**src/rtl/sig_probe_if.sv**
```systemverilog
// sig_probe_if: probe inputs and statistics outputs of sig_probe.
// The master side drives the probe, and the slave side is the sig_probe block.
interface sig_probe_if #(
  parameter int CNT_W = 16,
  parameter int ANA_W = 16
);
  logic             i_clr;
  logic             i_dig;
  logic [ANA_W-1:0] i_ana;
  logic             i_ana_vld;
  logic             o_level;
  logic [CNT_W-1:0] o_rise_cnt;
  logic [CNT_W-1:0] o_fall_cnt;
  logic [CNT_W-1:0] o_hi_cyc;
  logic [CNT_W-1:0] o_last_pw;
  logic [ANA_W-1:0] o_ana_last;
  logic [ANA_W-1:0] o_ana_min;
  logic [ANA_W-1:0] o_ana_max;
  logic [ANA_W-1:0] o_ana_avg;
  logic             o_ana_avg_vld;

  modport master (
    output i_clr, i_dig, i_ana, i_ana_vld,
    input  o_level, o_rise_cnt, o_fall_cnt, o_hi_cyc, o_last_pw,
           o_ana_last, o_ana_min, o_ana_max, o_ana_avg, o_ana_avg_vld
  );

  modport slave (
    input  i_clr, i_dig, i_ana, i_ana_vld,
    output o_level, o_rise_cnt, o_fall_cnt, o_hi_cyc, o_last_pw,
           o_ana_last, o_ana_min, o_ana_max, o_ana_avg, o_ana_avg_vld
  );
endinterface

```
**src/rtl/sig_probe.sv**
```systemverilog
// sig_probe: debug probe for one digital net and one analog-code bus.
// The digital path provides edge counts, high time and the last pulse width.
// The analog path provides last/min/max and a block average of 2^AVG_LOG2 samples.
// The analog path is compiled in only when SIG_PROBE_ANA_EN is defined.
// Otherwise, the analog outputs are tied to their reset values.
module sig_probe #(
  parameter int CNT_W    = 16,
  parameter int ANA_W    = 16,
  parameter int AVG_LOG2 = 4
) (
  input  logic         i_clk,
  input  logic         i_rstz,
  sig_probe_if.slave   bus
);

  // ---------------- digital path ----------------
  logic             s1, s2, s3;
  logic             rise, fall;
  logic [CNT_W-1:0] rise_cnt, fall_cnt, hi_cyc, last_pw, pw_run;

  // i_dig may be asynchronous: two-flop synchronizer plus one history flop.
  // Clear does not touch these, so the edge history survives i_clr.
  always_ff @(posedge i_clk or negedge i_rstz) begin
    if (!i_rstz) begin
      s1 <= 1'b0;
      s2 <= 1'b0;
      s3 <= 1'b0;
    end else begin
      s1 <= bus.i_dig;
      s2 <= s1;
      s3 <= s2;
    end
  end

  assign rise = s2 & ~s3;
  assign fall = ~s2 & s3;

  // Edge, high-time and pulse-width statistics, all saturating at all-ones.
  always_ff @(posedge i_clk or negedge i_rstz) begin
    if (!i_rstz) begin
      rise_cnt <= '0;
      fall_cnt <= '0;
      hi_cyc   <= '0;
      last_pw  <= '0;
      pw_run   <= '0;
    end else if (bus.i_clr) begin
      rise_cnt <= '0;
      fall_cnt <= '0;
      hi_cyc   <= '0;
      last_pw  <= '0;
      pw_run   <= '0;
    end else begin
      if (rise && rise_cnt != '1) rise_cnt <= rise_cnt + CNT_W'(1);
      if (fall && fall_cnt != '1) fall_cnt <= fall_cnt + CNT_W'(1);
      if (s2 && hi_cyc != '1)     hi_cyc   <= hi_cyc + CNT_W'(1);
      if (fall) begin
        last_pw <= pw_run;
        pw_run  <= '0;
      end else if (s2 && pw_run != '1) begin
        pw_run  <= pw_run + CNT_W'(1);
      end
    end
  end

  assign bus.o_level    = s2;
  assign bus.o_rise_cnt = rise_cnt;
  assign bus.o_fall_cnt = fall_cnt;
  assign bus.o_hi_cyc   = hi_cyc;
  assign bus.o_last_pw  = last_pw;

  // ---------------- analog path ----------------
`ifdef SIG_PROBE_ANA_EN
  // The accumulator is wide enough for a full block of all-ones samples.
  localparam int ACC_W = ANA_W + AVG_LOG2;
  localparam logic [AVG_LOG2:0] BLK_LAST = (AVG_LOG2+1)'((1 << AVG_LOG2) - 1);

  logic [ACC_W-1:0]  acc, acc_nxt;
  logic [AVG_LOG2:0] smp_cnt;
  logic [ANA_W-1:0]  ana_last, ana_min, ana_max, ana_avg;
  logic              ana_avg_vld;

  assign acc_nxt = acc + ACC_W'(bus.i_ana);

  // Per-sample statistics, with a block average emitted on the last sample of each block.
  always_ff @(posedge i_clk or negedge i_rstz) begin
    if (!i_rstz) begin
      acc         <= '0;
      smp_cnt     <= '0;
      ana_last    <= '0;
      ana_min     <= '1;
      ana_max     <= '0;
      ana_avg     <= '0;
      ana_avg_vld <= 1'b0;
    end else if (bus.i_clr) begin
      acc         <= '0;
      smp_cnt     <= '0;
      ana_last    <= '0;
      ana_min     <= '1;
      ana_max     <= '0;
      ana_avg     <= '0;
      ana_avg_vld <= 1'b0;
    end else begin
      ana_avg_vld <= 1'b0;
      if (bus.i_ana_vld) begin
        ana_last <= bus.i_ana;
        if (bus.i_ana < ana_min) ana_min <= bus.i_ana;
        if (bus.i_ana > ana_max) ana_max <= bus.i_ana;
        if (smp_cnt == BLK_LAST) begin
          ana_avg     <= acc_nxt[ACC_W-1:AVG_LOG2];
          ana_avg_vld <= 1'b1;
          acc         <= '0;
          smp_cnt     <= '0;
        end else begin
          acc     <= acc_nxt;
          smp_cnt <= smp_cnt + (AVG_LOG2+1)'(1);
        end
      end
    end
  end

  assign bus.o_ana_last    = ana_last;
  assign bus.o_ana_min     = ana_min;
  assign bus.o_ana_max     = ana_max;
  assign bus.o_ana_avg     = ana_avg;
  assign bus.o_ana_avg_vld = ana_avg_vld;
`else
  // The analog inputs are intentionally ignored in this build.
  logic unused_ana;
  assign unused_ana = ^{bus.i_ana, bus.i_ana_vld};

  assign bus.o_ana_last    = '0;
  assign bus.o_ana_min     = '1;
  assign bus.o_ana_max     = '0;
  assign bus.o_ana_avg     = '0;
  assign bus.o_ana_avg_vld = 1'b0;
`endif

endmodule

```
**src/flat_wrapper.sv**
```systemverilog
// flat-port wrapper written by rule: the top's interface ports become plain ports
module sig_probe_flat 
#(
  parameter int CNT_W    = 16,
  parameter int ANA_W    = 16,
  parameter int AVG_LOG2 = 4
)
  (i_clk, i_rstz, bus_i_clr, bus_i_dig, bus_i_ana, bus_i_ana_vld, bus_o_level, bus_o_rise_cnt, bus_o_fall_cnt, bus_o_hi_cyc, bus_o_last_pw, bus_o_ana_last, bus_o_ana_min, bus_o_ana_max, bus_o_ana_avg, bus_o_ana_avg_vld);
  sig_probe_if #(.CNT_W(CNT_W), .ANA_W(ANA_W)) bus_i ();
  input  logic i_clk;
  input  logic i_rstz;
  input wire logic [$bits(bus_i.i_clr)-1:0] bus_i_clr;
  input wire logic [$bits(bus_i.i_dig)-1:0] bus_i_dig;
  input wire logic [$bits(bus_i.i_ana)-1:0] bus_i_ana;
  input wire logic [$bits(bus_i.i_ana_vld)-1:0] bus_i_ana_vld;
  output wire logic [$bits(bus_i.o_level)-1:0] bus_o_level;
  output wire logic [$bits(bus_i.o_rise_cnt)-1:0] bus_o_rise_cnt;
  output wire logic [$bits(bus_i.o_fall_cnt)-1:0] bus_o_fall_cnt;
  output wire logic [$bits(bus_i.o_hi_cyc)-1:0] bus_o_hi_cyc;
  output wire logic [$bits(bus_i.o_last_pw)-1:0] bus_o_last_pw;
  output wire logic [$bits(bus_i.o_ana_last)-1:0] bus_o_ana_last;
  output wire logic [$bits(bus_i.o_ana_min)-1:0] bus_o_ana_min;
  output wire logic [$bits(bus_i.o_ana_max)-1:0] bus_o_ana_max;
  output wire logic [$bits(bus_i.o_ana_avg)-1:0] bus_o_ana_avg;
  output wire logic [$bits(bus_i.o_ana_avg_vld)-1:0] bus_o_ana_avg_vld;
  assign bus_i.i_clr = bus_i_clr;
  assign bus_i.i_dig = bus_i_dig;
  assign bus_i.i_ana = bus_i_ana;
  assign bus_i.i_ana_vld = bus_i_ana_vld;
  assign bus_o_level = bus_i.o_level;
  assign bus_o_rise_cnt = bus_i.o_rise_cnt;
  assign bus_o_fall_cnt = bus_i.o_fall_cnt;
  assign bus_o_hi_cyc = bus_i.o_hi_cyc;
  assign bus_o_last_pw = bus_i.o_last_pw;
  assign bus_o_ana_last = bus_i.o_ana_last;
  assign bus_o_ana_min = bus_i.o_ana_min;
  assign bus_o_ana_max = bus_i.o_ana_max;
  assign bus_o_ana_avg = bus_i.o_ana_avg;
  assign bus_o_ana_avg_vld = bus_i.o_ana_avg_vld;
  sig_probe #(.CNT_W(CNT_W), .ANA_W(ANA_W), .AVG_LOG2(AVG_LOG2)) u_core (.i_clk(i_clk), .i_rstz(i_rstz), .bus(bus_i));
endmodule
```
**config.mk**
```make
export PLATFORM = asap7
export DESIGN_NAME = sig_probe_flat
export DESIGN_NICKNAME = d
export VERILOG_FILES = /design/src/rtl/sig_probe_if.sv /design/src/rtl/sig_probe.sv /design/src/flat_wrapper.sv
export SDC_FILE = /design/constraint.sdc
export NUM_CORES = 1
export LEC_CHECK = 0
export CORE_UTILIZATION = 25
export CORNER = WC
export DETAILED_ROUTE_END_ITERATION = 6
export DONT_BUFFER_PORTS = 1
export HOLD_SLACK_MARGIN = 6.0
export PLACE_DENSITY = 0.39
export SYNTH_ARGS = -nofsm -noshare
export SYNTH_HDL_FRONTEND = slang
export SYNTH_SLANG_ARGS = --single-unit
```
**constraint.sdc**
```tcl
# times in ps, capacitances in fF
create_clock -name i_clk -period 570 [get_ports i_clk]
set_clock_uncertainty 15 [all_clocks]
set_input_delay 85.5 -clock i_clk [delete_from_list [all_inputs] [get_ports i_clk]]
set_output_delay 85.5 -clock i_clk [all_outputs]
set_load 10 [all_outputs]
```
**asap7_excerpts/config.mk**
```make
# From asap7/config.mk (excerpt)
# A value set with ?= is a default, which the design's own settings replace.
export DONT_USE_CELLS          = *x1p*_ASAP7* *xp*_ASAP7*
export DONT_USE_CELLS          += SDF* ICG*
export PLACE_DENSITY ?= 0.60
export MIN_ROUTING_LAYER       ?= M2
export MIN_CLK_ROUTING_LAYER   ?= M4
export MAX_ROUTING_LAYER       ?= M7
```
**asap7_excerpts/tech.lef**
```lef
# From asap7/lef/asap7_tech_1x_201209.lef (excerpt)
LAYER M2
  TYPE ROUTING ;
  DIRECTION HORIZONTAL ;
  WIDTH 0.018 ;
  PITCH 0.045 0.036 ;
END M2
LAYER M3
  TYPE ROUTING ;
  DIRECTION VERTICAL ;
  PITCH 0.036 ;
  WIDTH 0.018 ;
END M3
LAYER M4
  TYPE ROUTING ;
  DIRECTION HORIZONTAL ;
  PITCH 0.048 ;
  WIDTH 0.024 ;
END M4
LAYER M5
  TYPE ROUTING ;
  DIRECTION VERTICAL ;
  PITCH 0.048 ;
  WIDTH 0.024 ;
END M5
LAYER M6
  TYPE ROUTING ;
  DIRECTION HORIZONTAL ;
  PITCH 0.064 ;
  WIDTH 0.032 ;
END M6
LAYER M7
  TYPE ROUTING ;
  DIRECTION VERTICAL ;
  PITCH 0.064 ;
  WIDTH 0.032 ;
  TYPE ROUTING ;
  DIRECTION VERTICAL ;
END M7
# From asap7/lef/asap7sc7p5t_28_R_1x_220121a.lef (excerpt)
SITE asap7sc7p5t
  CLASS CORE ;
  SIZE 0.054 BY 0.270 ;
END asap7sc7p5t
```
**asap7_excerpts/setRC.tcl**
```tcl
# From asap7/setRC.tcl (excerpt)
# kohm/um and fF/um, for estimates until the routed wires are extracted.
set_layer_rc -layer M2 -resistance 4.62311E-02 -capacitance 1.84542E-01
set_layer_rc -layer M3 -resistance 3.63251E-02 -capacitance 1.53955E-01
set_layer_rc -layer M4 -resistance 2.03083E-02 -capacitance 1.89434E-01
set_layer_rc -layer M5 -resistance 1.93005E-02 -capacitance 1.71593E-01
set_layer_rc -layer M6 -resistance 1.18619E-02 -capacitance 1.76146E-01
set_layer_rc -layer M7 -resistance 1.25311E-02 -capacitance 1.47030E-01
set_wire_rc -signal -resistance 3.23151E-02 -capacitance 1.73323E-01
set_wire_rc -clock -resistance 5.13971E-02 -capacitance 1.44549E-01
```
**asap7_excerpts/cells.lib**
```liberty
/* Parts of the Liberty data used for synthesis and timing (excerpt, values as in the source). It
   holds, for a selection of cell families, the type with the most instances after synthesis (run
   1). It also covers part of the worst setup path after synthesis (run 1). Delay tables are given
   for some arcs of that path, cut to the rows and columns near its slews and loads. Where several
   tables fit an arc's edges, the slowest sets its delay; tables that set no delay on this path are
   left out. All files have the units and conditions of the first. Other cells, attributes and
   tables are omitted. */
/* asap7/lib/NLDM/asap7sc7p5t_INVBUF_RVT_SS_nldm_220122.lib.gz */
library (asap7sc7p5t_INVBUF_RVT_SS_nldm_211120) {
  delay_model : table_lookup;
  capacitive_load_unit (1,ff);
  leakage_power_unit : "1pW";
  time_unit : "1ps";
  voltage_unit : "1V";
  input_threshold_pct_fall : 50;
  input_threshold_pct_rise : 50;
  nom_temperature : 100;
  nom_voltage : 0.63;
  output_threshold_pct_fall : 50;
  output_threshold_pct_rise : 50;
  slew_lower_threshold_pct_fall : 10;
  slew_lower_threshold_pct_rise : 10;
  slew_upper_threshold_pct_fall : 90;
  slew_upper_threshold_pct_rise : 90;
  operating_conditions (PVT_0P63V_100C) {
    process : 1;
    temperature : 100;
    voltage : 0.63;
  }
  lu_table_template (delay_template_7x7_x1) {
    variable_1 : input_net_transition;
    variable_2 : total_output_net_capacitance;
  }
  cell (BUFx2_ASAP7_75t_R) {
    area : 0.0729;
    leakage_power () {
      value : 1885.9;
    }
    pin (Y) {
      direction : output;
      function : "A";
    }
    pin (A) {
      direction : input;
      capacitance : 0.5065;
    }
  }
  cell (BUFx3_ASAP7_75t_R) {
    area : 0.08748;
    pin (Y) {
      direction : output;
      function : "A";
      timing () {
        related_pin : "A";
        timing_sense : positive_unate;
        timing_type : combinational;
        cell_fall (delay_template_7x7_x1) {
          index_1 ("20, 40, 80");
          index_2 ("5.76, 11.52, 23.04");
          values ( \
            "39.1304, 49.1311, 68.0859", \
            "46.0787, 56.0753, 74.8951", \
            "57.2445, 67.4644, 86.3942" \
          );
        }
      }
    }
    pin (A) {
      direction : input;
      capacitance : 0.587707;
    }
  }
  cell (INVx1_ASAP7_75t_R) {
    area : 0.04374;
    leakage_power () {
      value : 707.158;
    }
    pin (Y) {
      direction : output;
      function : "!A";
    }
    pin (A) {
      direction : input;
      capacitance : 0.578766;
    }
  }
}
/* asap7/lib/NLDM/asap7sc7p5t_OA_RVT_SS_nldm_211120.lib.gz */
library (asap7sc7p5t_OA_RVT_SS_nldm_211120) {
  lu_table_template (delay_template_7x7_x1) {
    variable_1 : input_net_transition;
    variable_2 : total_output_net_capacitance;
  }
  cell (OAI21x1_ASAP7_75t_R) {
    area : 0.11664;
    pin (Y) {
      direction : output;
      function : "(!A1 * !A2) + (!B)";
      timing () {
        related_pin : "B";
        timing_sense : negative_unate;
        timing_type : combinational;
        when : "(!A1 * A2)";
        cell_rise (delay_template_7x7_x1) {
          index_1 ("20, 40");
          index_2 ("0.72, 1.44, 2.88");
          values ( \
            "13.127, 16.0985, 20.9088", \
            "17.3281, 21.4782, 27.9025" \
          );
        }
      }
    }
    pin (A1) {
      direction : input;
      capacitance : 1.02824;
    }
    pin (A2) {
      direction : input;
      capacitance : 0.874367;
    }
    pin (B) {
      direction : input;
      capacitance : 1.16756;
    }
  }
}
/* asap7/lib/NLDM/asap7sc7p5t_SEQ_RVT_SS_nldm_220123.lib */
library (asap7sc7p5t_SEQ_RVT_SS_nldm_220123) {
  lu_table_template (delay_template_7x7) {
    variable_1 : input_net_transition;
    variable_2 : total_output_net_capacitance;
  }
  cell (DFFASRHQNx1_ASAP7_75t_R) {
    area : 0.37908;
    leakage_power () {
      value : 4004.39;
    }
    pin (QN) {
      direction : output;
      function : "IQN";
      timing () {
        related_pin : "CLK";
        timing_sense : non_unate;
        timing_type : rising_edge;
        cell_fall (delay_template_7x7) {
          index_1 ("5, 10");
          index_2 ("2.88, 5.76, 11.52");
          values ( \
            "103.894, 124.444, 157.11", \
            "105.75, 126.286, 158.988" \
          );
        }
      }
    }
    pin (CLK) {
      direction : input;
      capacitance : 0.433982;
    }
    pin (D) {
      direction : input;
      capacitance : 0.527811;
    }
    pin (RESETN) {
      direction : input;
      capacitance : 0.704025;
    }
    pin (SETN) {
      direction : input;
      capacitance : 1.02641;
    }
    ff (IQN,IQNN) {
      clear : "!SETN";
      clocked_on : "CLK";
      next_state : "!D";
      preset : "!RESETN";
    }
  }
}
/* asap7/lib/NLDM/asap7sc7p5t_SIMPLE_RVT_SS_nldm_211120.lib.gz */
library (asap7sc7p5t_SIMPLE_RVT_SS_nldm_211120) {
  lu_table_template (delay_template_7x7_x1) {
    variable_1 : input_net_transition;
    variable_2 : total_output_net_capacitance;
  }
  cell (OR3x1_ASAP7_75t_R) {
    area : 0.08748;
    pin (Y) {
      direction : output;
      function : "(A) + (B) + (C)";
      timing () {
        related_pin : "C";
        timing_sense : positive_unate;
        timing_type : combinational;
        cell_fall (delay_template_7x7_x1) {
          index_1 ("20, 40");
          index_2 ("0.72, 1.44");
          values ( \
            "46.2898, 51.8108", \
            "49.9615, 55.4759" \
          );
        }
      }
    }
    pin (A) {
      direction : input;
      capacitance : 0.549179;
    }
    pin (B) {
      direction : input;
      capacitance : 0.510903;
    }
    pin (C) {
      direction : input;
      capacitance : 0.511424;
    }
  }
  cell (OR4x1_ASAP7_75t_R) {
    area : 0.10206;
    pin (Y) {
      direction : output;
      function : "(A) + (B) + (C) + (D)";
      timing () {
        related_pin : "C";
        timing_sense : positive_unate;
        timing_type : combinational;
        cell_fall (delay_template_7x7_x1) {
          index_1 ("20, 40, 80, 160");
          index_2 ("0.72, 1.44");
          values ( \
            "58.7006, 65.0076", \
            "62.1578, 68.4598", \
            "68.5641, 74.97", \
            "77.4539, 84.1589" \
          );
        }
      }
      timing () {
        related_pin : "D";
        timing_sense : positive_unate;
        timing_type : combinational;
        cell_fall (delay_template_7x7_x1) {
          index_1 ("10, 20, 40");
          index_2 ("0.72, 1.44, 2.88, 5.76");
          values ( \
            "57.9101, 64.2198, 74.318, 91.0416", \
            "59.705, 66.0229, 76.118, 92.8381", \
            "62.8918, 69.2171, 79.3043, 96.0238" \
          );
        }
      }
    }
    pin (A) {
      direction : input;
      capacitance : 0.553988;
    }
    pin (B) {
      direction : input;
      capacitance : 0.50988;
    }
    pin (C) {
      direction : input;
      capacitance : 0.505853;
    }
    pin (D) {
      direction : input;
      capacitance : 0.524946;
    }
  }
}
```
# ---- Word-level counts from Yosys, hierarchy flattened
# Cells that the tools add are included.
dict set report classes {
  addsub 4
  eq_ne 4
  n_mux 11
  n_bitwise 4
  n_reduce_logical 9
}
# op count
set op_table {}
lappend op_table {{$mux W16} 11}
lappend op_table {{$add A16 B1 Y16 const B} 4}
lappend op_table {{$ne A16 B16 Y1 const B} 4}
lappend op_table {{$reduce_bool A2 Y1} 4}
lappend op_table {{$logic_and A1 B1 Y1} 4}
lappend op_table {{$reduce_bool A3 Y1} 1}
lappend op_table {{$and A1 B1 Y1} 2}
lappend op_table {{$not A1 Y1} 2}
dict set report word_totals {
  regBits 83
  word_cells 40
}

# ---- Longest topological paths before layout
# Gate-level depths: netlist (run 1).
dict set report logic_depth {
  depth_word 5
  mapped_depth 7
  depth_no_buf 5
}

# ---- Least setup slack after synthesis (run 1)
# No wires, ideal clock.
dict set report synth_path {
  kind {register to register}
  from {reg u_core.fall_cnt[4], in the netlist u_core.bus.o_fall_cnt[4]}
  to {reg u_core.fall_cnt[11], in the netlist u_core.bus.o_fall_cnt[11]}
  setup_time_ps 39.1
  t_arrival_ps 427.4
  required_time_ps 515.9
  slack_ps 88.5
  path_stages_with_launch 7
  n_path_buf 1
  period_less_slack_ps 481.5
  path_cell_list {DFFASRHQNx1 -> OR4x1 -> OR4x1 -> BUFx3 -> OR4x1 -> OR3x1 -> OAI21x1}
}
dict set report synth_via {
  elab_chain_cells 3
  elab_cells_between_ends 6
  cone_classes {1 x add/sub; 1 x eq/ne; 2 x mux; 2 x reduce/logical}
}
# element line_no
set synth_rtl {}
lappend synth_rtl {{start, declared} sig_probe.sv:19} ;# logic [CNT_W-1:0] rise_cnt, fall_cnt, hi_cyc, last_pw, pw_run;
lappend synth_rtl {{start signal, assigned} sig_probe.sv:54} ;# if (fall && fall_cnt != '1) fall_cnt <= fall_cnt + CNT_W'(1);
lappend synth_rtl {{$add A16 B1 Y16 or $ne A16 B16 Y1 (tied branches)} sig_probe.sv:54}
lappend synth_rtl {{$mux W16 or $logic_and A1 B1 Y1 (tied branches)} sig_probe.sv:54}
lappend synth_rtl {{$mux W16 or $reduce_bool A2 Y1 (tied branches)} --}
# Parallel ways exist; a longest one is shown, timed or not. The select of a mux whose other input is x is not followed.
# A chain may end at the register's enable or synchronous reset.

# ---- Worst setup path in the final report (run 1)
dict set report layout_path {
  from {reg u_core.fall_cnt[3], in the netlist u_core.bus.o_fall_cnt[3]}
  to {reg u_core.fall_cnt[13], in the netlist u_core.bus.o_fall_cnt[13]}
}
# The elaborated chain is that of the path after synthesis.

# ---- Use of the excerpt's cells after synthesis (run 1)
# cell count area_um2
set synth_cell_usage {}
lappend synth_cell_usage {BUFx2 101 7.363}
lappend synth_cell_usage {INVx1 84 3.674}
lappend synth_cell_usage {DFFASRHQNx1 83 31.464}
lappend synth_cell_usage {OR4x1 34 3.470}
lappend synth_cell_usage {OR3x1 33 2.887}
lappend synth_cell_usage {OAI21x1 18 2.100}
lappend synth_cell_usage {BUFx3 7 0.612}
lappend synth_cell_usage {{types not in the excerpt (24)} 212 21.753}
lappend synth_cell_usage {{all cells} 572 73.323}

# ---- Worst setup path after synthesis (run 1), arc by arc
# No wires, ideal clock.
dict set report synth_launch {
  kind {register to register}
  launch_clock_arrival_ps 0.0
}
# cell arc edges input_transition_ps fanout load_fF arc_delay_ps t_out_ps
set synth_path_arcs {}
lappend synth_path_arcs {DFFASRHQNx1 {CLK to QN} {rise to fall} 0.0 6 3.83 108.8 108.8}
lappend synth_path_arcs {OR4x1 {C to Y} {fall to fall} 69.0 2 1.04 69.6 178.4}
lappend synth_path_arcs {OR4x1 {D to Y} {fall to fall} 26.6 4 2.10 71.7 250.1}
lappend synth_path_arcs {BUFx3 {A to Y} {fall to fall} 37.8 10 5.82 45.4 295.5}
lappend synth_path_arcs {OR4x1 {D to Y} {fall to fall} 26.9 2 1.39 66.7 362.2}
lappend synth_path_arcs {OR3x1 {C to Y} {fall to fall} 30.7 1 1.17 51.7 413.9}
lappend synth_path_arcs {OAI21x1 {B to Y} {fall to rise} 26.0 1 0.53 13.5 427.4}
dict set report synth_path_end {
  t_arrival_ps 427.4
  required_time_ps 515.9
  slack_ps 88.5
}

==> results of run 1 <==
==> state kept, by name (all words and copies together) (netlist names) <==
signal	flops
u_core.bus.o_fall_cnt	16
u_core.bus.o_hi_cyc	16
u_core.bus.o_last_pw	16
u_core.bus.o_rise_cnt	16
u_core.pw_run	16
u_core.bus.o_level	1
u_core.s1	1
u_core.s3	1
==> repair_timing <==
item / in CTS / in global routing
hold buffers: 7 / 0
endpoints found under the setup margin: 0 / 0
hold endpoints to repair: 101 / 0
==> kinds of logic after synthesis <==
kind of cell,count (synthesis),share of synthesized area
XOR/XNOR,12,0.0270
AO/OA/AOI/OAI,103,0.154
buffers and inverters,193,0.160
flip-flops,83,0.429
AND/OR/NAND/NOR,179,0.229
other,2,0.00119
==> cell type report <==
cell class / count / area (sq um) / area share
multi-input combinational: 294 / 30.1 / 0.377
clock buffer: 10 / 1.12 / 0.0141
timing repair buffer: 29 / 2.33 / 0.0293
clock inverter: 6 / 0.773 / 0.00970
tap: 126 / 3.67 / 0.0461
inverter: 85 / 3.75 / 0.0470
sequential: 83 / 31.5 / 0.395
tie: 148 / 6.47 / 0.0813
==> how the worst min path moves through the flow <==
stage,to,from,slack [ps],cells after the start
after global placement,u_core.bus.o_rise_cnt[14],i_rstz,47,0
after detailed placement,u_core.bus.o_rise_cnt[14],i_rstz,47,0
after global routing,u_core.pw_run[1],bus_i_clr,12,3
final,u_core.bus.o_rise_cnt[14],i_rstz,16,2
after CTS,u_core.pw_run[1],bus_i_clr,11,3
after floorplan,u_core.bus.o_fall_cnt[0],i_rstz,42,0
==> cell usage in the layout (no fill, tap or decap), drive strengths merged, types with 24 or more instances in the layout <==
cell type | synthesis | final
OR4 | 35 | 35
TIEHI | 1 | 99
INV | 85 | 90
AND3 | 24 | 24
DFFASRHQN | 83 | 83
TIELO | 1 | 49
NAND2 | 28 | 28
OR3 | 33 | 33
BUF | 108 | 39
AO21 | 33 | 33
==> report_power, final <==
group / total, W / switching, W / internal (W)
combinational: 0.0000603 / 0.0000507 / 0.00000903
clock: 0.0000864 / 0.0000533 / 0.0000331
sequential: 0.0000835 / 0.00000177 / 0.0000816
total: 0.000230 / 0.000106 / 0.000124
==> layer usage <==
metal / share of wire / wire length [um] / vias to the layer above / track usage
M1: - / - / 1834 / -
M2: 0.39 / 652 / 2796 / 0.124
M3: 0.49 / 816 / 284 / 0.114
M4: 0.082 / 138 / 89 / 0.0191
M5: 0.043 / 73 / 0 / 0.0186
M6: 0 / 0 / 0 / 0
M7: 0 / 0 / - / 0
==> stage by stage <==
| stage | utilization | worst slack, ps | std cells |
|---|---|---|---|
| after CTS | 0.274 | 73.3 | 781 |
| after global placement | 0.266 | 81.1 | 758 |
| after detailed placement | 0.266 | 76.1 | 758 |
| after global routing | 0.274 | 57.7 | 781 |
| after floorplan | - | 88.5 | 718 |
| final | 0.274 | 76.6 | 781 |
==> worst max-delay path, delay by kind of cell (launching register included) <==
family           cells  cell delay, ps
and+or+nand+nor      5             334
DFF                  1             117
==> flow_summary.toml, run 1 <==
[logic_synthesis]
ys_warn_count = 1
yosysTopAreaCell = "DFFASRHQNx1"
yosysTopAreaCellShare = 0.429
synthTopCellsByCount = "BUFx2 (101), INVx1 (84), DFFASRHQNx1 (83), OR4x1 (34)"
syn-mean-instance-area_sq_um = 0.128
async_reset_ff_frac = 1.00
syn_inst = 572
synth_most_common_cell = "BUFx2"
synth_ff_type = "DFFASRHQNx1"
yosysSeqAreaShare = 0.429
yosys_register_bits = 83
synth_area_sq_um = 73.3
ys_types = 31
synthTopCellsByArea = "DFFASRHQNx1 (43%), BUFx2 (10%), INVx1 (5.0%)"

[timing]
finalWorstPathRequiredPeriod_ps = 493
grt_setup_unrepaired = "false"
finalSetupTns_ps = 0
min_period_over_period = 0.866
finalSetupViolations = 0
worst_slew_pin_slew_ps = 189
maxSlewViolCount = 0
whs_ps = 16.4
relSlewSlack = 0.409
hold_violations = 0
fmax_mhz = 2030

[worst_setup_path]
reg2reg_slack_ps = 77
cp_slowest_stage_delay_ps = 117
worstPathArrival_ps = 549
setup.worst_path.end = "u_core.bus.o_fall_cnt[13]"
crit_top_cell = "OR4x1"
worstPathRequired_ps = 626
end_kind = "flip-flop"
crit_start = "u_core.bus.o_fall_cnt[3]"
path_max_fanout = 13
cpMaxStageDelayCell = "DFFASRHQNx1"
critPathKind = "reg2reg"
reg2reg_from = "u_core.bus.o_fall_cnt[3]"
reg2reg_depth = 5
critPathLaunchType = "flip-flop"
timing.rr.end = "u_core.bus.o_fall_cnt[13]"
crit_chain = "OR4x1 -> OR4x1 -> OR3x1 -> OR4x1 -> NAND2x1"

[route]
drc = 0
first_pass_iters = 4
drt_iter0_drc = 87
routedWlPerCell_um = 2.15
ant_nets = 0
via_per_inst = 6.41
wl_um = 1680
vias = 5003

[cells_and_area]
drive_above_1_share = 0.177
fin_area_sq_um = 79.7
fin_nets = 671
fill_cells = 1422
syn2layout_area_growth_pct = 8.63
diodes = 0

[pwr]
powerDensity_nw_per_um2 = 2890
leakagePower_nw = 722
ir_worst_vdd_mv = 0.937
total_power_w = 0.000230

[clock_tree]
tritoncts = "built"
numCtsBuffers = 9
htreeDepth = 3
clock_latency_ps = 97
postCtsSetupBuffers = 0
cts_buffer_depth = 2
cts.sinks = 83
clk_pin_slew_worst_paths_ps = 42
root_buffer = "BUFx4"

[run_status]
status = "finished, final reports clean"

[global_routing]
grt_remaining_overflow = 0
grt_max_degree = 84
track_usage = 0.0564
grt_pass1_vias = 4775
grt_pass1_wl_um = 2570

[floorplan]
die-area_sq_um = 366
std_cell_rows = 63
core_sq_um = 290
die_h_um = 19.1
die_w_um = 19.1
start_util = 0.253
ios = 151

[placement]
placed_cell_area_sq_um = 77.1
gp_congestion = 0.527
hpwlAfterDp_um = 1180
io_buffers = 0

[hold_path]
worstHoldPathType = "in2async"

[run]
drv_cap = 0
No activity file was read; power rests on OpenSTA's default activity.
==> run 2, diff against run 1 <==
--- a/config.mk
+++ b/config.mk
@@ -5,12 +5,14 @@
 export SDC_FILE = /design/constraint.sdc
 export NUM_CORES = 1
 export LEC_CHECK = 0
+export CELL_PAD_IN_SITES_DETAIL_PLACEMENT = 0
+export CELL_PAD_IN_SITES_GLOBAL_PLACEMENT = 1
 export CORE_UTILIZATION = 25
 export CORNER = WC
 export DETAILED_ROUTE_END_ITERATION = 6
 export DONT_BUFFER_PORTS = 1
 export HOLD_SLACK_MARGIN = 6.0
-export PLACE_DENSITY = 0.39
+export PLACE_DENSITY = 0.47
 export SYNTH_ARGS = -nofsm -noshare
 export SYNTH_HDL_FRONTEND = slang
 export SYNTH_SLANG_ARGS = --single-unit
==> constraint.sdc (replaced) <==
# times in ps, capacitances in fF
create_clock -name i_clk -period 570 [get_ports i_clk]
set_clock_uncertainty 15 [all_clocks]
set_input_delay 28.5 -clock i_clk [delete_from_list [all_inputs] [get_ports i_clk]]
set_output_delay 28.5 -clock i_clk [all_outputs]
set_load 10 [all_outputs]
==> run 2 against run 1 <==
Effect of this change: worst setup slack got worse by 2.3 ps; register-to-register slack got worse by 2 ps; cell count increased by 0.77%; utilization about the same; combinational power increased by 1%; sequential power about the same; design area about the same; largest cell class unchanged.
==> flow_summary.toml, run 2 (same netlist as run 1, synthesis figures left out) <==
[run_status]
status = "finished, final reports clean"

[clock_tree]
postCtsHoldBufs = 12
htreeDepth = 3
clk_pin_slew_worst_paths_ps = 39
cts.sinks = 83
tritoncts = "built"
postCtsSetupBuffers = 0
clock_latency_ps = 97
cts_buffer_depth = 2
numCtsBuffers = 9
root_buffer = "BUFx4"

[cells_and_area]
fin_area_sq_um = 79.7
syn2layout_area_growth_pct = 8.71
drive_above_1_share = 0.185
final_cell_mix = "TIEHIx1 (99), INVx1 (83), DFFASRHQNx1 (83), TIELOx1 (49), OR4x1 (34)"
diodes = 0
mostFrequentLayoutCell = "TIEHIx1"
fin_nets = 678
fin_util = 0.275
fill_cells = 1402

[hold_path]
worstHoldPathType = "in2async"

[worst_setup_path]
reg2reg_depth = 5
critPathKind = "reg2reg"
critPathLaunchType = "flip-flop"
path_max_fanout = 13
worstPathRequired_ps = 624
worstPathArrival_ps = 550
end_kind = "flip-flop"

[global_routing]
grt_pass1_vias = 4688
track_usage = 0.0570
grt_pass1_wl_um = 2590
grt_remaining_overflow = 0
grt_max_degree = 84

[pwr]
total_power_w = 0.000220
ir_worst_vdd_mv = 0.750
powerDensity_nw_per_um2 = 2760
leakagePower_nw = 725

[timing]
finalSetupViolations = 0
fmax_mhz = 2020
worst_slew_pin_slew_ps = 201
grt_setup_unrepaired = "false"
relSlewSlack = 0.373
maxSlewViolCount = 0
min_period_over_period = 0.870
finalWorstPathRequiredPeriod_ps = 496
hold_violations = 0
finalSetupTns_ps = 0

[route]
drt_iter0_drc = 85
ant_nets = 0
drc = 0
vias = 4990
via_per_inst = 6.34
wl_um = 1720
routedWlPerCell_um = 2.19
first_pass_iters = 3

[floorplan]
die-area_sq_um = 366
die_h_um = 19.1
ios = 151
core_sq_um = 290
die_w_um = 19.1
std_cell_rows = 63
start_util = 0.253

[placement]
placed_cell_area_sq_um = 77.3
io_buffers = 0
hpwlAfterDp_um = 1200
gp_congestion = 0.527

[run]
drv_cap = 0
-- run 2: cell types whose count changed in the layout (fill, tap and decap cells not counted) --
cell          previous run  this run
BUFx10                   1         0
BUFx2                   26        32
BUFx3                    0         2
BUFx5                    1         0
BUFx8                    1         2
CKINVDCx5p33             1         0
INVx3                    2         5
INVx4                    1         0
INVx5                    1         0
INVx6                    1         0
-- run 2: area by class of cell --
type / instances / area, sq um / share of cell area
flip-flops and latches: 83 / 31.5 / 0.395
multi-input cells: 294 / 30.1 / 0.377
tie cells: 148 / 6.47 / 0.0812
inverters: 85 / 3.75 / 0.0470
well taps: 126 / 3.67 / 0.0461
repair buffers: 36 / 2.93 / 0.0368
clock buffers: 10 / 0.991 / 0.0124
clock inverters: 5 / 0.365 / 0.00457
-- run 2: worst paths after layout --
check	slack, ps	to	start
setup reg to reg	74	u_core.bus.o_fall_cnt[13]	u_core.bus.o_fall_cnt[3]
hold reg to reg	63	u_core.bus.o_level	u_core.s1
min in group i_clk	17	u_core.s1	bus_i_dig
setup / recovery	74	u_core.bus.o_fall_cnt[13]	u_core.bus.o_fall_cnt[3]
max in group asynchronous	464	u_core.pw_run[7]	i_rstz
hold / removal	15	u_core.bus.o_rise_cnt[12]	i_rstz
-- run 2: metal layers --
layer,vias to the layer above,track usage,wire [um]
M7,-,0,0
M1,1849,-,-
M3,232,0.111,800
M4,87,0.0233,141
M6,0,0,0
M5,0,0.0223,83
M2,2822,0.124,696
-- run 2: power by group --
group,internal [W],switching [W],leakage [nW]
combinational,0.00000955,0.0000511,548
sequential,0.0000816,0.00000169,156
clock,0.0000265,0.0000486,21.1
-- run 2: through the flow --
step | setup slack (ps) | hold WS [ps] | std cells
floorplan | 88.5 | -14.7 | 718
global placement | 79.1 | -9.74 | 760
detailed placement | 78.2 | -9.65 | 760
CTS | 72.7 | 10.5 | 787
global route | 64.0 | 9.63 | 787
finish | 74.3 | 15.2 | 787
-- run 2: worst max-delay path, stage by stage, from the launching register on --
cell and delay, ps:
DFFASRHQNx1 117, OR4x1 72, OR4x1 112, OR3x1 67
OR4x1 63, NAND2x1 20
==> run 3, diff against run 2 <==
--- a/config.mk
+++ b/config.mk
@@ -5,6 +5,7 @@
 export SDC_FILE = /design/constraint.sdc
 export NUM_CORES = 1
 export LEC_CHECK = 0
+export ABC_AREA = 1
 export CELL_PAD_IN_SITES_DETAIL_PLACEMENT = 0
 export CELL_PAD_IN_SITES_GLOBAL_PLACEMENT = 1
 export CORE_UTILIZATION = 25
==> run 3 against run 2 <==
Effect of this change: design area up 21%; clock-buffer cell count up 5; first-iteration DRC count up 34%; critical endpoint is now u_core.bus.o_hi_cyc[1]; via count up 10%; register-to-register slack about the same; largest cell class is now multi-input gates; hold slack worse by 3.1 ps; combinational power up 18%; total power up 20%.
==> flow_summary.toml, run 3 <==
[global_routing]
grt_remaining_overflow = 0
grt_pass1_wl_um = 2980
grt_max_degree = 84
grt_pass1_vias = 5407
track_usage = 0.0563

[placement]
hpwlAfterDp_um = 1410
placed_cell_area_sq_um = 93.6
io_buffers = 0
pre_cts_slack_ps = 71.5
gp_congestion = 0.508

[clock_tree]
tritoncts = "built"
postCtsHoldBufs = 11
numCtsBuffers = 9
root_buffer = "BUFx4"
cts.sinks = 83
htreeDepth = 3
postCtsSetupBuffers = 0
clk_pin_slew_worst_paths_ps = 41
cts_buffer_depth = 2
clock_latency_ps = 100

[timing]
finalSetupTns_ps = 0
worst_slew_pin_slew_ps = 228
post-route-worst-setup-slack_ps = 73.5
finalWorstPathRequiredPeriod_ps = 497
relSlewSlack = 0.288
fmax_mhz = 2010
hold_violations = 0
min_period_over_period = 0.871
maxSlewViolCount = 0
finalSetupViolations = 0
grt_setup_unrepaired = "false"

[logic_synthesis]
yosys_register_bits = 83
synth_ff_type = "DFFASRHQNx1"
synth_most_common_cell = "NOR2x1"
ys_warn_count = 1
syn-mean-instance-area_sq_um = 0.125
synthTopCellsByArea = "DFFASRHQNx1 (36%), NOR2x1 (10%), NAND2x1 (10%)"
syn_inst = 703
synth_area_sq_um = 87.5
synthTopCellsByCount = "NOR2x1 (104), NAND2x1 (100), INVx1 (95), DFFASRHQNx1 (83), BUFx2 (77)"
yosysTopAreaCell = "DFFASRHQNx1"
async_reset_ff_frac = 1.00
yosysSeqAreaShare = 0.359
ys_types = 31
yosysTopAreaCellShare = 0.359

[hold_path]
worstHoldPathType = "in2reg"

[floorplan]
die-area_sq_um = 429
ios = 151
die_h_um = 20.7
std_cell_rows = 69
start_util = 0.251
core_sq_um = 348
die_w_um = 20.7

[route]
vias = 5510
ant_nets = 0
drc = 0
routedWlPerCell_um = 2.00
drt_iter0_drc = 114
via_per_inst = 5.75
first_pass_iters = 3
wl_um = 1910

[cells_and_area]
fill_cells = 1738
seq_area_sq_um = 31.5
mostFrequentLayoutCell = "NOR2x1"
multi_input_area_sq_um = 44.8
fin_util = 0.278
syn2layout_area_growth_pct = 10.5
fin_nets = 836
diodes = 0
drive_above_1_share = 0.165
fin_area_sq_um = 96.8
final_cell_mix = "NOR2x1 (104), NAND2x1 (100), TIEHIx1 (99), INVx1 (94), DFFASRHQNx1 (83)"

[worst_setup_path]
worstPathArrival_ps = 577
critPathLaunchType = "flip-flop"
critPathKind = "reg2reg"
end_kind = "flip-flop"
worstPathRequired_ps = 651
path_max_fanout = 10

[pwr]
leakagePower_nw = 909
ir_worst_vdd_mv = 0.922
powerDensity_nw_per_um2 = 2730

[run_status]
status = "finished, final reports clean"

[run]
drv_cap = 0
-- run 3: changes by cell type in the layout (fill, tap and decap cells not counted), sizes merged, moves of 17 or more --
cell,previous run,this run
NOR2,14,113
NAND2,28,110
OR4,35,0
OR3,33,2
AOI21,13,40
OA211,20,0
OAI21,18,38
XOR2,0,20
AND2,12,31
OR2,17,0
-- run 3: worst paths after layout --
| path | startpoint | cells after the start | to | slack [ps] |
|---|---|---|---|---|
| setup / recovery | u_core.bus.o_hi_cyc[1] | 7 | u_core.bus.o_hi_cyc[1] | 73 |
| hold / removal | bus_i_clr | 2 | u_core.bus.o_rise_cnt[9] | 12 |
| setup reg to reg | u_core.bus.o_hi_cyc[1] | 7 | u_core.bus.o_hi_cyc[1] | 73 |
| hold reg to reg | u_core.s1 | 1 | u_core.bus.o_level | 53 |
| max in group asynchronous | i_rstz | 5 | u_core.bus.o_last_pw[13] | 441 |
| min in group asynchronous | i_rstz | 5 | u_core.bus.o_rise_cnt[14] | 30 |
-- run 3: stage by stage --
step / hold WS [ps] / power (W) / instances
after floorplan: -14.7 / 0.000159 / 849
after global placement: -12.1 / 0.000156 / 931
after detailed placement: -12.0 / 0.000157 / 931
after CTS: 8.77 / 0.000270 / 958
after global routing: 7.50 / 0.000277 / 958
final: 12.1 / 0.000264 / 958
-- run 3: layout make-up --
| cell class | count | area share |
|---|---|---|
| multi-input combinational | 434 | 0.463 |
| sequential | 83 | 0.325 |
| tie | 148 | 0.0669 |
| inverter | 102 | 0.0488 |
| tap | 138 | 0.0416 |
| timing repair buffer | 37 | 0.0316 |
| clock buffer | 15 | 0.0215 |
| clock inverter | 1 | 0.000904 |
-- run 3: cells by family after synthesis --
group,share of synthesized area
other cells,0.00100
flops,0.359
xor+xnor,0.0385
buf+inv,0.127
simple gates,0.328
compound gates,0.146
-- run 3: worst max-delay path, cell delays in order (launching register included) --
cell and delay [ps]:
DFFASRHQNx1 124, NOR2x2 42, NAND2x2 43, NOR2x2 43, AOI21x1 79, NOR2x1 66, INVx1 56, OAI21x1 22
-- run 3: routing by layer --
metal  wire length, um  GRT usage  vias up
M5                  84     0.0210        0
M2                 825      0.127     3061
M3                 878      0.107      192
M6                   0          0        0
M1                   -          -     2166
M4                 125     0.0228       91
M7                   0          0        -
-- run 3: power breakdown --
part / switching [W] / internal, W
combinational: 0.0000594 / 0.0000120
clock: 0.0000506 / 0.0000550
sequential: 0.00000478 / 0.0000817
